[config.mk]
export PLATFORM = asap7
export DESIGN_NAME = i2c_reg_rd_seq_flat
export DESIGN_NICKNAME = d
export VERILOG_FILES = /design/src/rtl/i2c_reg_rd_seq_if.sv /design/src/rtl/i2c_reg_rd_seq.sv /design/src/flat_wrapper.sv
export SDC_FILE = /design/constraint.sdc
export NUM_CORES = 1
export LEC_CHECK = 0
export BUFFER_PORTS_ARGS = -buffer_cell BUFx2_ASAP7_75t_R
export CAP_MARGIN = 15
export CORE_UTILIZATION = 35
export CORNER = BC
export DETAILED_ROUTE_END_ITERATION = 7
export GPL_TIMING_DRIVEN = 0
export HOLD_SLACK_MARGIN = 8.0
export PLACE_DENSITY_LB_ADDON = 0.15
export SETUP_SLACK_MARGIN = 15.0
export SYNTH_ARGS = -nofsm -noshare
export SYNTH_HDL_FRONTEND = slang
export SYNTH_SLANG_ARGS = --single-unit
[constraint.sdc]
# times in ps, capacitances in fF
create_clock -name CK_i -period 249 [get_ports CK_i]
set_input_delay 49.8 -clock CK_i [delete_from_list [all_inputs] [get_ports CK_i]]
set_output_delay 49.8 -clock CK_i [all_outputs]
set_load 2 [all_outputs]
[src/rtl/i2c_reg_rd_seq_if.sv]
// Command bus between the register-read sequencer and I2C_MSTR_CORE.
// master = sequencer side, slave = core side.
interface i2c_reg_rd_seq_if;
    logic       CORE_REQ_o;
    logic [2:0] CORE_MODEs_o;
    logic [7:0] CORE_TX_DATs_o;
    logic       CORE_DONE_i;
    logic [7:0] CORE_RX_DATs_i;
    logic       CORE_RX_DAT_LT_i;
    logic       CORE_ERR_i;

    modport master (
        output CORE_REQ_o,
        output CORE_MODEs_o,
        output CORE_TX_DATs_o,
        input  CORE_DONE_i,
        input  CORE_RX_DATs_i,
        input  CORE_RX_DAT_LT_i,
        input  CORE_ERR_i
    );

    modport slave (
        input  CORE_REQ_o,
        input  CORE_MODEs_o,
        input  CORE_TX_DATs_o,
        output CORE_DONE_i,
        output CORE_RX_DATs_i,
        output CORE_RX_DAT_LT_i,
        output CORE_ERR_i
    );
endinterface

[src/rtl/i2c_reg_rd_seq.sv]
// I2C register-read sequencer: START, SLA+W, sub-address, Sr, SLA+R, N reads
// (last NACKed), STOP. Optional auto-poll timer and NACK abort.
module i2c_reg_rd_seq #(
    parameter int unsigned C_MAX_BYTES = 4,
    parameter int unsigned C_NB_W      = $clog2(C_MAX_BYTES + 1),
    parameter int unsigned C_POLL_CYC  = 0
) (
    input  logic                       CK_i,
    input  logic                       XARST_i,
    input  logic                       REQ_i,
    input  logic [6:0]                 SLV_ADRs_i,
    input  logic [7:0]                 SUB_ADRs_i,
    input  logic [C_NB_W-1:0]          NBYTEs_i,
    output logic                       BUSY_o,
    output logic                       DONE_o,
    output logic                       ERR_o,
    output logic [8*C_MAX_BYTES-1:0]   RX_DATs_o,
    i2c_reg_rd_seq_if.master           core_if
);

    typedef enum logic [3:0] {
        ST_IDLE,
        ST_START,
        ST_WSA,
        ST_WSUB,
        ST_RSTART,
        ST_RSA,
        ST_RD,
        ST_STOP,
        ST_FIN
    } state_t;

    localparam logic [2:0] MODE_WRITE = 3'b000;
    localparam logic [2:0] MODE_RDACK = 3'b001;
    localparam logic [2:0] MODE_START = 3'b010;
    localparam logic [2:0] MODE_RDNAK = 3'b011;
    localparam logic [2:0] MODE_STOP  = 3'b100;

    localparam logic [C_NB_W-1:0] MAX_N = C_NB_W'(C_MAX_BYTES);
    localparam logic [C_NB_W-1:0] ONE_N = C_NB_W'(1);

    localparam int unsigned       POLL_W    = (C_POLL_CYC > 1) ? $clog2(C_POLL_CYC) : 1;
    localparam logic [POLL_W-1:0] POLL_LAST = POLL_W'((C_POLL_CYC > 0) ? C_POLL_CYC - 1 : 0);
    localparam logic [POLL_W-1:0] POLL_ONE  = POLL_W'(1);

    state_t                     state_q;
    logic [6:0]                 slv_q;
    logic [7:0]                 sub_q;
    logic [C_NB_W-1:0]          n_q;
    logic [C_NB_W-1:0]          cnt_q;
    logic [8*C_MAX_BYTES-1:0]   shadow_q;
    logic                       nack_q;
    logic [POLL_W-1:0]          poll_q;

    logic                       busy_q;
    logic                       done_q;
    logic                       err_q;
    logic [8*C_MAX_BYTES-1:0]   rx_q;
    logic                       core_req_q;
    logic [2:0]                 mode_q;
    logic [7:0]                 tx_q;

    logic [C_NB_W-1:0]          nbytes_d;
    logic [C_NB_W-1:0]          cnt_d;
    logic                       poll_tick;
    logic                       accept;
    logic                       core_done;
    logic                       last_rd;
    logic                       next_last_rd;

    // Zero-length requests still perform one read; oversize ones are clamped.
    always_comb begin
        nbytes_d = NBYTEs_i;
        if (NBYTEs_i == '0) begin
            nbytes_d = ONE_N;
        end else if (NBYTEs_i > MAX_N) begin
            nbytes_d = MAX_N;
        end
    end

    assign poll_tick    = (C_POLL_CYC > 0) && (state_q == ST_IDLE) && (poll_q == POLL_LAST);
    assign accept       = (state_q == ST_IDLE) && (REQ_i || poll_tick);
    // A completion arriving in the strobe cycle itself belongs to no command.
    assign core_done    = core_if.CORE_DONE_i && !core_req_q;
    assign cnt_d        = cnt_q + ONE_N;
    assign last_rd      = (cnt_q == n_q - ONE_N);
    assign next_last_rd = (cnt_d == n_q - ONE_N);

    always_ff @(posedge CK_i) begin
        if (!XARST_i) begin
            state_q    <= ST_IDLE;
            slv_q      <= '0;
            sub_q      <= '0;
            n_q        <= '0;
            cnt_q      <= '0;
            shadow_q   <= '0;
            nack_q     <= 1'b0;
            poll_q     <= '0;
            busy_q     <= 1'b0;
            done_q     <= 1'b0;
            err_q      <= 1'b0;
            rx_q       <= '0;
            core_req_q <= 1'b0;
            mode_q     <= '0;
            tx_q       <= '0;
        end else begin
            core_req_q <= 1'b0;
            done_q     <= 1'b0;

            if (accept) begin
                poll_q <= '0;
            end else if ((C_POLL_CYC > 0) && (state_q == ST_IDLE)) begin
                poll_q <= poll_q + POLL_ONE;
            end

            case (state_q)
                ST_IDLE: begin
                    if (accept) begin
                        slv_q      <= SLV_ADRs_i;
                        sub_q      <= SUB_ADRs_i;
                        n_q        <= nbytes_d;
                        cnt_q      <= '0;
                        shadow_q   <= '0;
                        nack_q     <= 1'b0;
                        err_q      <= 1'b0;
                        busy_q     <= 1'b1;
                        state_q    <= ST_START;
                        core_req_q <= 1'b1;
                        mode_q     <= MODE_START;
                    end
                end

                ST_START: begin
                    if (core_done) begin
                        state_q    <= ST_WSA;
                        core_req_q <= 1'b1;
                        mode_q     <= MODE_WRITE;
                        tx_q       <= {slv_q, 1'b0};
                    end
                end

                ST_WSA: begin
                    if (core_done) begin
                        core_req_q <= 1'b1;
                        if (core_if.CORE_ERR_i) begin
                            nack_q  <= 1'b1;
                            state_q <= ST_STOP;
                            mode_q  <= MODE_STOP;
                        end else begin
                            state_q <= ST_WSUB;
                            mode_q  <= MODE_WRITE;
                            tx_q    <= sub_q;
                        end
                    end
                end

                ST_WSUB: begin
                    if (core_done) begin
                        core_req_q <= 1'b1;
                        if (core_if.CORE_ERR_i) begin
                            nack_q  <= 1'b1;
                            state_q <= ST_STOP;
                            mode_q  <= MODE_STOP;
                        end else begin
                            state_q <= ST_RSTART;
                            mode_q  <= MODE_START;
                        end
                    end
                end

                ST_RSTART: begin
                    if (core_done) begin
                        state_q    <= ST_RSA;
                        core_req_q <= 1'b1;
                        mode_q     <= MODE_WRITE;
                        tx_q       <= {slv_q, 1'b1};
                    end
                end

                ST_RSA: begin
                    if (core_done) begin
                        core_req_q <= 1'b1;
                        if (core_if.CORE_ERR_i) begin
                            nack_q  <= 1'b1;
                            state_q <= ST_STOP;
                            mode_q  <= MODE_STOP;
                        end else begin
                            state_q <= ST_RD;
                            mode_q  <= (n_q == ONE_N) ? MODE_RDNAK : MODE_RDACK;
                        end
                    end
                end

                ST_RD: begin
                    if (core_done) begin
                        if (core_if.CORE_RX_DAT_LT_i) begin
                            for (int unsigned k = 0; k < C_MAX_BYTES; k++) begin
                                if (cnt_q == C_NB_W'(k)) begin
                                    shadow_q[8*k +: 8] <= core_if.CORE_RX_DATs_i;
                                end
                            end
                        end
                        cnt_q      <= cnt_d;
                        core_req_q <= 1'b1;
                        if (last_rd) begin
                            state_q <= ST_STOP;
                            mode_q  <= MODE_STOP;
                        end else begin
                            mode_q  <= next_last_rd ? MODE_RDNAK : MODE_RDACK;
                        end
                    end
                end

                ST_STOP: begin
                    if (core_done) begin
                        state_q <= ST_FIN;
                        done_q  <= 1'b1;
                        rx_q    <= shadow_q;
                        err_q   <= nack_q;
                    end
                end

                ST_FIN: begin
                    state_q <= ST_IDLE;
                    busy_q  <= 1'b0;
                end

                default: begin
                    state_q <= ST_IDLE;
                    busy_q  <= 1'b0;
                end
            endcase
        end
    end

    assign BUSY_o                 = busy_q;
    assign DONE_o                 = done_q;
    assign ERR_o                  = err_q;
    assign RX_DATs_o              = rx_q;
    assign core_if.CORE_REQ_o     = core_req_q;
    assign core_if.CORE_MODEs_o   = mode_q;
    assign core_if.CORE_TX_DATs_o = tx_q;

endmodule
[src/flat_wrapper.sv]
// flat-port wrapper written by rule: the top's interface ports become plain ports
module i2c_reg_rd_seq_flat 
#(
    parameter int unsigned C_MAX_BYTES = 4,
    parameter int unsigned C_NB_W      = $clog2(C_MAX_BYTES + 1),
    parameter int unsigned C_POLL_CYC  = 0
)
  (CK_i, XARST_i, REQ_i, SLV_ADRs_i, SUB_ADRs_i, NBYTEs_i, BUSY_o, DONE_o, ERR_o, RX_DATs_o, core_if_CORE_REQ_o, core_if_CORE_MODEs_o, core_if_CORE_TX_DATs_o, core_if_CORE_DONE_i, core_if_CORE_RX_DATs_i, core_if_CORE_RX_DAT_LT_i, core_if_CORE_ERR_i);
  i2c_reg_rd_seq_if core_if_i ();
  input  logic CK_i;
  input  logic XARST_i;
  input  logic REQ_i;
  input  logic [6:0] SLV_ADRs_i;
  input  logic [7:0] SUB_ADRs_i;
  input  logic [C_NB_W-1:0] NBYTEs_i;
  output logic BUSY_o;
  output logic DONE_o;
  output logic ERR_o;
  output logic [8*C_MAX_BYTES-1:0] RX_DATs_o;
  output wire logic [$bits(core_if_i.CORE_REQ_o)-1:0] core_if_CORE_REQ_o;
  output wire logic [$bits(core_if_i.CORE_MODEs_o)-1:0] core_if_CORE_MODEs_o;
  output wire logic [$bits(core_if_i.CORE_TX_DATs_o)-1:0] core_if_CORE_TX_DATs_o;
  input wire logic [$bits(core_if_i.CORE_DONE_i)-1:0] core_if_CORE_DONE_i;
  input wire logic [$bits(core_if_i.CORE_RX_DATs_i)-1:0] core_if_CORE_RX_DATs_i;
  input wire logic [$bits(core_if_i.CORE_RX_DAT_LT_i)-1:0] core_if_CORE_RX_DAT_LT_i;
  input wire logic [$bits(core_if_i.CORE_ERR_i)-1:0] core_if_CORE_ERR_i;
  assign core_if_CORE_REQ_o = core_if_i.CORE_REQ_o;
  assign core_if_CORE_MODEs_o = core_if_i.CORE_MODEs_o;
  assign core_if_CORE_TX_DATs_o = core_if_i.CORE_TX_DATs_o;
  assign core_if_i.CORE_DONE_i = core_if_CORE_DONE_i;
  assign core_if_i.CORE_RX_DATs_i = core_if_CORE_RX_DATs_i;
  assign core_if_i.CORE_RX_DAT_LT_i = core_if_CORE_RX_DAT_LT_i;
  assign core_if_i.CORE_ERR_i = core_if_CORE_ERR_i;
  i2c_reg_rd_seq #(.C_MAX_BYTES(C_MAX_BYTES), .C_NB_W(C_NB_W), .C_POLL_CYC(C_POLL_CYC)) u_core (.CK_i(CK_i), .XARST_i(XARST_i), .REQ_i(REQ_i), .SLV_ADRs_i(SLV_ADRs_i), .SUB_ADRs_i(SUB_ADRs_i), .NBYTEs_i(NBYTEs_i), .BUSY_o(BUSY_o), .DONE_o(DONE_o), .ERR_o(ERR_o), .RX_DATs_o(RX_DATs_o), .core_if(core_if_i));
endmodule
==> results of run 1 <==
worst max-delay path by stage:
stage | startpoint | depth (start not counted) | slack, ps | end
2_1_floorplan | u_core.state_q[3] | 7 | 43 | u_core.shadow_q[30]
3_3_place_gp | u_core.state_q[3] | 7 | 28 | u_core.shadow_q[31]
3_5_place_dp | u_core.state_q[3] | 7 | 26 | u_core.shadow_q[31]
4_1_cts | u_core.state_q[3] | 7 | 28 | u_core.shadow_q[30]
5_1_grt | u_core.state_q[3] | 7 | 22 | u_core.shadow_q[30]
6_report | u_core.state_q[3] | 7 | 27 | u_core.shadow_q[30]
per-stage QoR:
step / std cells / cell area, sq um
2_1_floorplan: 545 / 70.00
3_3_place_gp: 726 / 78.64
3_5_place_dp: 726 / 78.64
4_1_cts: 740 / 81.18
5_1_grt: 740 / 81.18
6_report: 740 / 81.18
placed cells by master, fill, tap and decap left out, drive strengths merged:
cell     Yosys  final
OR4          5      5
XOR2         1      1
OAI21       10     10
OAI22        1      1
DFFHQN     105    105
NOR3         2      2
NOR2         5      5
OA211       94     94
OR2          9      9
AND3         6      6
OR5          2      2
AND2        12     12
NAND3        1      1
AO21        11     11
OA21        11     11
INV         94     95
AOI21        4      4
AND4         7      7
AO32         1      1
BUF         42    130
NAND2      102    102
XNOR2        4      4
AO22         4      4
OR3         12     12
CKINVDC      0      2
routing by layer:
metal / GRT usage, % / up-vias / part of all wire, %
M3: 13.93 / 221 / 48
M7: 0 / - / 0
M4: 2.055 / 54 / 5.5
M6: 0 / 0 / 0
M2: 16.46 / 2631 / 44
M1: - / 1964 / -
M5: 2.134 / 0 / 3.1
power by group through the flow:
stage	logic, mW	registers (mW)	clock network, mW
after floorplan	0.812	1.01	0
after global placement	0.935	1.02	0
after detailed placement	0.939	1.02	0
after CTS	0.943	0.994	0.441
after global routing	0.986	1.00	0.458
final	0.941	0.994	0.437
layout make-up:
| type | count | area share (%) |
|---|---|---|
| buffer | 42 | 5.083 |
| inverter | 94 | 5.208 |
| clock inverter | 3 | 0.9159 |
| sequential | 105 | 37.72 |
| clock buffer | 11 | 2.209 |
| timing repair buffer | 77 | 6.915 |
| multi-input combinational | 304 | 38.22 |
| tap | 104 | 3.736 |
sequential cells by signal (all words and copies together), names as in the netlist:
name	cells
u_core.DONE_o	1
u_core.cnt_q	3
u_core.n_q	3
u_core.BUSY_o	1
u_core.core_if.CORE_REQ_o	1
u_core.core_if.CORE_TX_DATs_o	8
u_core.slv_q	7
u_core.nack_q	1
u_core.RX_DATs_o	32
u_core.core_if.CORE_MODEs_o	3
u_core.ERR_o	1
u_core.sub_q	8
u_core.state_q	4
u_core.shadow_q	32
logic make-up after synthesis:
| group | after synthesis | share of synthesized area (%) |
|---|---|---|
| AOI/OAI and AO/OA | 136 | 22.14 |
| xor gates and xnor gates | 5 | 1.146 |
| buffers and inverters | 136 | 11.94 |
| DFF | 105 | 43.74 |
| and+or+nand+nor | 163 | 21.04 |
==> results.md, run 1 <==
| Metric | This run | Unit |
|---|---|---|
| RSZ-0062 raised after global routing | no | - |
| Kind of cell adding the most delay to the critical path | buffers and inverters | - |
| Share of layout cells above drive strength 1 | 42.45 | % |
| Number of endpoints with negative hold slack in the final report | 0 | - |
| Detail Route Antenna Nets | 0 | - |
| Post-CTS setup buffer count | 0 | - |
| Die Y | 16.14 | um |
| Worst vdd rail ir drop | 6.549 | mV |
| Final #Nets | 665 | - |
| Capture instance of the worst register-to-register path | u_core.shadow_q[30] | - |
| Most instantiated library cell after synthesis | DFFHQNx1 | - |
| Post-Syn Area per Cell | 0.1284 | sq um |
| Crit path arrival time | 266 | ps |
| Iteration-0 DRC count of the detailed router | 139 | - |
| Unique masters post-synth | 33 | - |
| Shortest clock period the worst path allows after layout | 222.0 | ps |
| Die footprint | 260.5 | sq um |
| Clock power share | 18.4 | % |
| Psw | 0.7978 | mW |
| Post-synthesis cell area | 70.00 | sq um |
| Buffers added on ports | 77 | - |
| Crit path setup slack, layout | 27.03 | ps |
| Total of warnings raised by yosys | 1 | - |
| Worst setup SP type | flop | - |
| Master cell of the clock root buffer | BUFx4 | - |
| Routability-driven placement congestion ratio | 0.5268 | - |
| Most used standard cells in the synthesized netlist | DFFHQNx1, NAND2x1, OA211x2 | - |
| Sequential cell area | 30.62 | sq um |
| Most used flip-flop cell after synthesis | DFFHQNx1 | - |
| Final Power | 2.373 | mW |
| Mapped Nets | 577 | - |
| Floorplan Core Area | 197.9 | sq um |
| Part of the power in registers | 41.9 | % |
| WHS Endpoint | u_core.sub_q[4] | - |
| Reg2reg path depth | 7 | - |
| Number of search-and-repair iterations in the first detailed-routing pass | 3 | - |
| Layout overhead on the synthesized area | 15.98 | % |
| Run status | complete, no violations | - |
| Number of global-route vias before repair | 4542 | - |
| Cell-internal power | 1.575 | mW |
| Slew headroom | 77.89 | % |
| Post-detailed-route wirelength per cell | 2.059 | um |
| Switching fraction of total power | 33.62 | % |
| Crit Path Class | reg -> reg | - |
| Synth Instances | 545 | - |
| Top Ports | 79 | - |
| Final sum of negative setup slack | 0 | ps |
| Final core utilization | 41.03 | % |
| Clock latency of the later-clocked register in the worst-skew pair | 50 | ps |
| Max-slew violation count | 0 | - |
| Cell-by-cell listing of the critical path | INVx1 > OR5x1 > AO22x1 > BUFx6f > BUFx3 > NAND2x1 > OA211x2 | - |
| Worst Setup Slack post-DPL | 26.49 | ps |
| Library cell with the largest summed area after synthesis | DFFHQNx1 | - |
| Clock tree from TritonCTS | done | - |
| Number of vias per cell | 6.581 | - |
| Floorplan row count | 52 | - |
| Sequential area share after synthesis | 43.74 | % |
| GRT Resource Usage Total | 7.098 | % |
| Share of the clock period used by the worst path after layout | 89.15 | % |
| Count of fill cells added during filler insertion | 1046 | - |
| Global-route wire length before repair | 2334 | um |
| Area of the multi-input gates | 31.03 | sq um |
| Slew of the pin with the lowest slew margin | 70.76 | ps |
| Wire length on M2 | 667 | um |
| Inserted Diodes | 0 | - |
| # setup viols final | 0 | - |
| Worst setup skew after layout | 3.179 | ps |
| CP max FO | 10 | - |
| Origin of the critical flop-to-flop path | u_core.state_q[3] | - |
| Clock edge transition at the registers on the reported setup and hold paths | 23 | ps |
| Largest net degree at the start of global routing | 18 | - |
| Chip width | 16.14 | um |
| Number of cells upsized or downsized after cts | 0 | - |
| Initial core utilization | 35.37 | % |
| Cts bufs inserted | 9 | - |
| Worst min-delay path class | in -> reg | - |
| Routed length on M3 | 724 | um |
| Maxcap violations | 0 | - |
| Proportion of power drawn by combinational gates | 39.7 | % |
| Power per standard cell area | 29230 | nW/um^2 |
| M4 routed WL | 84 | um |
| Total half-perimeter wirelength after legalization and detailed placement | 1130 | um |
| Number of hold-repair buffers added at the cts stage | 0 | - |
| Hold path start | SUB_ADRs_i[4] | - |
| Routed via count | 4870 | - |
| Flop-to-flop setup slack | 27 | ps |
| Global route overflow | 0 | - |
| Endpoint type of the worst setup path | flop | - |
| Max Clk Rate | 4505 | MHz |
| CTS H-tree lvls | 3 | - |
| Total Wirelength | 1524 | um |
| CP max-delay cell | DFFHQNx1 | - |
| Leakage Power | 52.78 | nW |
| Required time at the worst-slack endpoint | 293 | ps |
| Post-synthesis register bit count | 105 | - |
| DRC Markers | 0 | - |
| Share of async-settable or async-resettable flops after synthesis | 0 | % |
| # clock sinks | 105 | - |
| Synth top area cells | DFFHQNx1, OA211x2, NAND2x1 | - |
| Peak per-stage delay on the critical path | 55 | ps |
| Top-area cell type share of the netlist area | 43.74 | % |
| Number of buffer and inverter stages on the critical path | 3 | - |
| Number of stages on the worst hold path | 2 | - |
| Buffer levels on the longest clock path | 2 | - |
| Final hold slack | 17.14 | ps |
Note: power is estimated with default switching activity, not from simulation.
==> inputs of run 2 (changes only) <==
==> constraint.sdc (replaced) <==
# times in ps, capacitances in fF
create_clock -name CK_i -period 249 [get_ports CK_i]
set_input_delay 37.35 -clock CK_i [delete_from_list [all_inputs] [get_ports CK_i]]
set_output_delay 37.35 -clock CK_i [all_outputs]
set_load 2 [all_outputs]
==> results.md, run 2 (same netlist as run 1, synthesis figures left out) <==
| Metric | This run | Unit |
|---|---|---|
| Run status | complete, no violations | - |
| Chip width | 16.14 | um |
| Die Y | 16.14 | um |
| Maxcap violations | 0 | - |
| CTS H-tree lvls | 3 | - |
| Floorplan Core Area | 197.9 | sq um |
| Clock edge transition at the registers on the reported setup and hold paths | 23 | ps |
| GRT Resource Usage Total | 7.149 | % |
| Cts bufs inserted | 9 | - |
| Buffers added on ports | 77 | - |
| Max-slew violation count | 0 | - |
| # clock sinks | 105 | - |
| Layout overhead on the synthesized area | 17.54 | % |
| Slew of the pin with the lowest slew margin | 69.81 | ps |
| Routed via count | 4928 | - |
| Number of hold-repair buffers added at the cts stage | 15 | - |
| Buffer levels on the longest clock path | 2 | - |
| Count of fill cells added during filler insertion | 1048 | - |
| Iteration-0 DRC count of the detailed router | 148 | - |
| Reg2reg path depth | 7 | - |
| Crit Path Class | reg -> reg | - |
| CP max FO | 10 | - |
| Post-CTS setup buffer count | 0 | - |
| Flop-to-flop setup slack | 27 | ps |
| Master cell of the clock root buffer | BUFx4 | - |
| Final #Nets | 680 | - |
| Largest net degree at the start of global routing | 18 | - |
| Total Wirelength | 1531 | um |
| Power per standard cell area | 28890 | nW/um^2 |
| Top Ports | 79 | - |
| Global-route wire length before repair | 2356 | um |
| Share of layout cells above drive strength 1 | 43.78 | % |
| Crit path setup slack, layout | 27.10 | ps |
| Number of endpoints with negative hold slack in the final report | 0 | - |
| Leakage Power | 53.43 | nW |
| Critical Path Source | u_core.state_q[3] | - |
| Shortest clock period the worst path allows after layout | 221.9 | ps |
| Number of vias per cell | 6.527 | - |
| Endpoint type of the worst setup path | flop | - |
| Crit path arrival time | 266 | ps |
| Die footprint | 260.5 | sq um |
| Clock latency of the later-clocked register in the worst-skew pair | 50 | ps |
| Number of global-route vias before repair | 4630 | - |
| Required time at the worst-slack endpoint | 293 | ps |
| Worst min-delay path class | in -> reg | - |
| Number of stages on the worst hold path | 3 | - |
| RSZ-0062 raised after global routing | no | - |
| Initial core utilization | 35.37 | % |
| Global route overflow | 0 | - |
| Detail Route Antenna Nets | 0 | - |
| Worst vdd rail ir drop | 6.553 | mV |
| Clock tree from TritonCTS | done | - |
| Most frequent standard cell in the layout excluding fill and tap cells | BUFx2 | - |
| WHS Endpoint | u_core.n_q[1] | - |
| Max Clk Rate | 4507 | MHz |
| Origin of the critical flop-to-flop path | u_core.state_q[3] | - |
| Worst setup SP type | flop | - |
| DRC Markers | 0 | - |
| Slew headroom | 78.18 | % |
| Total half-perimeter wirelength after legalization and detailed placement | 1130 | um |
| Capture instance of the worst register-to-register path | u_core.shadow_q[30] | - |
| # setup viols final | 0 | - |
| Routability-driven placement congestion ratio | 0.5268 | - |
| Inserted Diodes | 0 | - |
| Post-detailed-route wirelength per cell | 2.028 | um |
| Floorplan row count | 52 | - |
| Top library cells by usage in the layout, fill and taps aside | BUFx2, DFFHQNx1, NAND2x1 | - |
| Worst setup skew after layout | 3.160 | ps |
| Share of the clock period used by the worst path after layout | 89.12 | % |
| Number of cells upsized or downsized after cts | 0 | - |
| Worst Setup Slack post-DPL | 26.49 | ps |
| Final sum of negative setup slack | 0 | ps |
| Hold path start | NBYTEs_i[1] | - |
| Number of search-and-repair iterations in the first detailed-routing pass | 3 | - |
-- run 2: changes by cell type in the layout (fill, tap and decap cells not counted), sizes merged --
cell	change
BUF	+15
-- run 2: through the flow --
step | util, % | cells | hold slack [ps] | cell area, sq um | total power, mW
CTS | 41.58 | 755 | 8.602 | 82.27 | 2.384
floorplan | - | 545 | 44.03 | 70.00 | 1.825
global placement | 39.74 | 726 | 46.01 | 78.64 | 1.957
finish | 41.58 | 755 | 10.71 | 82.27 | 2.377
global route | 41.58 | 755 | 8.400 | 82.27 | 2.451
detailed placement | 39.74 | 726 | 45.53 | 78.64 | 1.962
-- run 2: worst max-delay path: stages (launching register included) --
cell      delay [ps]
DFFHQNx1          55
INVx1             23
OR5x1             44
AO22x1            25
BUFx6f            17
BUFx3             20
NAND2x1            9
OA211x2           20
-- run 2: power by group --
part | switching [mW] | internal (mW) | total, mW
clock network | 0.232 | 0.205 | 0.437
registers | 0.102 | 0.892 | 0.994
logic | 0.465 | 0.482 | 0.947
-- run 2: routing by layer --
metal | up-vias | routed length (um) | global-route usage [%]
M6 | 0 | 0 | 0
M4 | 54 | 89 | 2.055
M1 | 1994 | - | -
M5 | 0 | 50 | 2.197
M3 | 226 | 724 | 14.09
M7 | - | 0 | 0
M2 | 2654 | 667 | 16.48
-- run 2: final cells by class --
class,count,area (sq um),area share [%]
Clock inverter,3,0.7436,0.9038
Tap cell,104,3.033,3.686
Multi-Input combinational cell,304,31.03,37.71
Buffer,42,4.126,5.015
Clock buffer,11,1.793,2.180
Sequential cell,105,30.62,37.21
Inverter,94,4.228,5.139
Timing Repair Buffer,92,6.707,8.152
-- run 2: how the worst max path moves through the flow --
stage	endpoint	slack, ps	cells past startpoint
after CTS	u_core.shadow_q[30]	28	7
final	u_core.shadow_q[30]	27	7
after detailed placement	u_core.shadow_q[31]	26	7
after global routing	u_core.shadow_q[30]	22	7
after floorplan	u_core.shadow_q[30]	43	7
after global placement	u_core.shadow_q[31]	28	7
==> inputs of run 3 (changes only) <==
Clock period 249 ps to 215 ps, I/O delays scaled along.
==> results.md, run 3 (same netlist as run 1, synthesis figures left out) <==
| Metric | This run | Unit |
|---|---|---|
| Total half-perimeter wirelength after legalization and detailed placement | 1132 | um |
| Iteration-0 DRC count of the detailed router | 151 | - |
| Flop-to-flop setup slack | 12 | ps |
| DRC Markers | 0 | - |
| Cell-internal power | 1.958 | mW |
| Top Ports | 79 | - |
| Maxcap violations | 0 | - |
| Floorplan Core Area | 197.9 | sq um |
| # setup viols final | 0 | - |
| Final cell count without fillers | 795 | - |
| M4 routed WL | 103 | um |
| Power per standard cell area | 34050 | nW/um^2 |
| Proportion of power drawn by combinational gates | 44.4 | % |
| Switching fraction of total power | 33.96 | % |
| Routed via count | 5218 | - |
| Slew of the pin with the lowest slew margin | 72.56 | ps |
| Part of the power in registers | 38.8 | % |
| Share of layout cells above drive strength 1 | 47.90 | % |
| # clock sinks | 105 | - |
| Final hold slack | 10.42 | ps |
| Worst setup SP type | flop | - |
| Buffers added on ports | 77 | - |
| Clock tree from TritonCTS | done | - |
| Origin of the critical flop-to-flop path | u_core.state_q[1] | - |
| CP max FO | 7 | - |
| Worst min-delay path class | in -> reg | - |
| Layout overhead on the synthesized area | 24.37 | % |
| Reg2reg path depth | 9 | - |
| Capture instance of the worst register-to-register path | u_core.shadow_q[14] | - |
| Wire length on M2 | 656 | um |
| Cell-by-cell listing of the critical path | BUFx3 > AND4x1 > NAND2x1 > BUFx6f > AO22x2 > BUFx6f > BUFx12f > NAND2x1 > OA211x2 | - |
| Post-Place Cell Area | 78.76 | sq um |
| Floorplan row count | 52 | - |
| Crit path setup slack, layout | 12.20 | ps |
| Run status | complete, no violations | - |
| Initial core utilization | 35.37 | % |
| Share of the clock period used by the worst path after layout | 94.32 | % |
| Chip width | 16.14 | um |
| Top library cells by usage in the layout, fill and taps aside | BUFx2, DFFHQNx1, NAND2x1 | - |
| RSZ-0062 raised after global routing | yes | - |
| Number of search-and-repair iterations in the first detailed-routing pass | 4 | - |
| Worst vdd rail ir drop | 11.31 | mV |
| Max Clk Rate | 4931 | MHz |
| Largest net degree at the start of global routing | 21 | - |
| Max-slew violation count | 0 | - |
| Worst Setup Slack post-DPL | 1.395 | ps |
| Final sum of negative setup slack | 0 | ps |
| CTS H-tree lvls | 3 | - |
| Number of stages on the worst hold path | 4 | - |
| Routed length on M3 | 765 | um |
| Endpoint type of the worst setup path | flop | - |
| Die Y | 16.14 | um |
| Required time at the worst-slack endpoint | 259 | ps |
| Most frequent standard cell in the layout excluding fill and tap cells | BUFx2 | - |
| Count of placed standard cells including taps | 726 | - |
| Clock latency of the later-clocked register in the worst-skew pair | 52 | ps |
| Global-route wire length before repair | 2428 | um |
| Final #Nets | 718 | - |
| Shortest clock period the worst path allows after layout | 202.8 | ps |
| GRT Resource Usage Total | 7.301 | % |
| Leakage Power | 58.96 | nW |
| Detail Route Antenna Nets | 0 | - |
| Peak per-stage delay on the critical path | 48 | ps |
| Worst setup skew after layout | 3.968 | ps |
| Cts bufs inserted | 9 | - |
| Global route overflow | 0 | - |
| Clock power share | 16.7 | % |
| Routability-driven placement congestion ratio | 0.5345 | - |
| Post-detailed-route wirelength per cell | 1.980 | um |
| Slew headroom | 77.32 | % |
| Crit Path Class | reg -> reg | - |
| Final design area excluding fillers | 87.06 | sq um |
| Hold path start | NBYTEs_i[2] | - |
| Number of global-route vias before repair | 4830 | - |
| Die footprint | 260.5 | sq um |
| Inserted Diodes | 0 | - |
| WHS Endpoint | u_core.n_q[1] | - |
| CP max-delay cell | DFFHQNx1 | - |
| Clock edge transition at the registers on the reported setup and hold paths | 25 | ps |
| Buffer levels on the longest clock path | 2 | - |
| Number of endpoints with negative hold slack in the final report | 0 | - |
| Master cell of the clock root buffer | BUFx4 | - |
| Crit path arrival time | 247 | ps |
| Total Wirelength | 1574 | um |
| Psw | 1.007 | mW |
| Number of vias per cell | 6.564 | - |
-- run 3: layer usage --
layer	global-route usage, %	part of all wire (%)
M7	0	0
M6	0	0
M5	1.963	3.1
M4	2.190	6.5
M3	14.59	49
M2	16.77	42
-- run 3: worst max path at each step --
| stage | startpoint | end | slack [ps] | depth (start not counted) |
|---|---|---|---|---|
| after floorplan | u_core.state_q[1] | u_core.shadow_q[30] | 16 | 7 |
| after global placement | u_core.state_q[0] | u_core.RX_DATs_o[20] | 2 | 7 |
| after detailed placement | u_core.state_q[1] | u_core.shadow_q[31] | 1 | 7 |
| after CTS | u_core.state_q[0] | u_core.shadow_q[5] | 10 | 8 |
| after global routing | u_core.state_q[0] | u_core.shadow_q[22] | 8 | 9 |
| final | u_core.state_q[1] | u_core.shadow_q[14] | 12 | 9 |
-- run 3: area by class of cell --
cell class | count | area (sq um)
inverters | 94 | 4.257
multi-input cells | 304 | 31.17
repair buffers | 130 | 10.22
clock inverters | 6 | 1.385
fillers | 1087 | 110.8
well taps | 104 | 3.033
clock buffers | 10 | 1.356
flip-flops and latches | 105 | 30.63
plain buffers | 42 | 5.001
-- run 3: worst max-delay path: cells and delay by family, from the launching register on --
kind / cells / cell delay, ps
compound gates: 2 / 39
buf+inv: 4 / 64
flops: 1 / 48
simple gates: 3 / 42
-- run 3: repair_timing --
action | CTS | global route
setup endpoints to repair | 46 | 64
resized for setup | 12 | 18
cloned | 2 | 2
hold buffers | 16 | 8
pin swaps | 3 | 9
setup buffers | 15 | 10
hold endpoints to repair | 16 | 8
-- run 3: power groups by stage --
stage                     logic, mW  registers [mW]  clock network, mW
after detailed placement       1.09            1.18                  0
after global placement         1.09            1.18                  0
after CTS                      1.22            1.15              0.502
after global routing           1.37            1.16              0.520
after floorplan               0.947            1.17                  0
final                          1.32            1.15              0.496
-- run 3: metrics by stage --
step	power (mW)	util [%]
detailed placement	2.279	39.80
global placement	2.272	39.80
CTS	2.871	42.84
global route	3.057	44.00
floorplan	2.120	-
finish	2.964	44.00
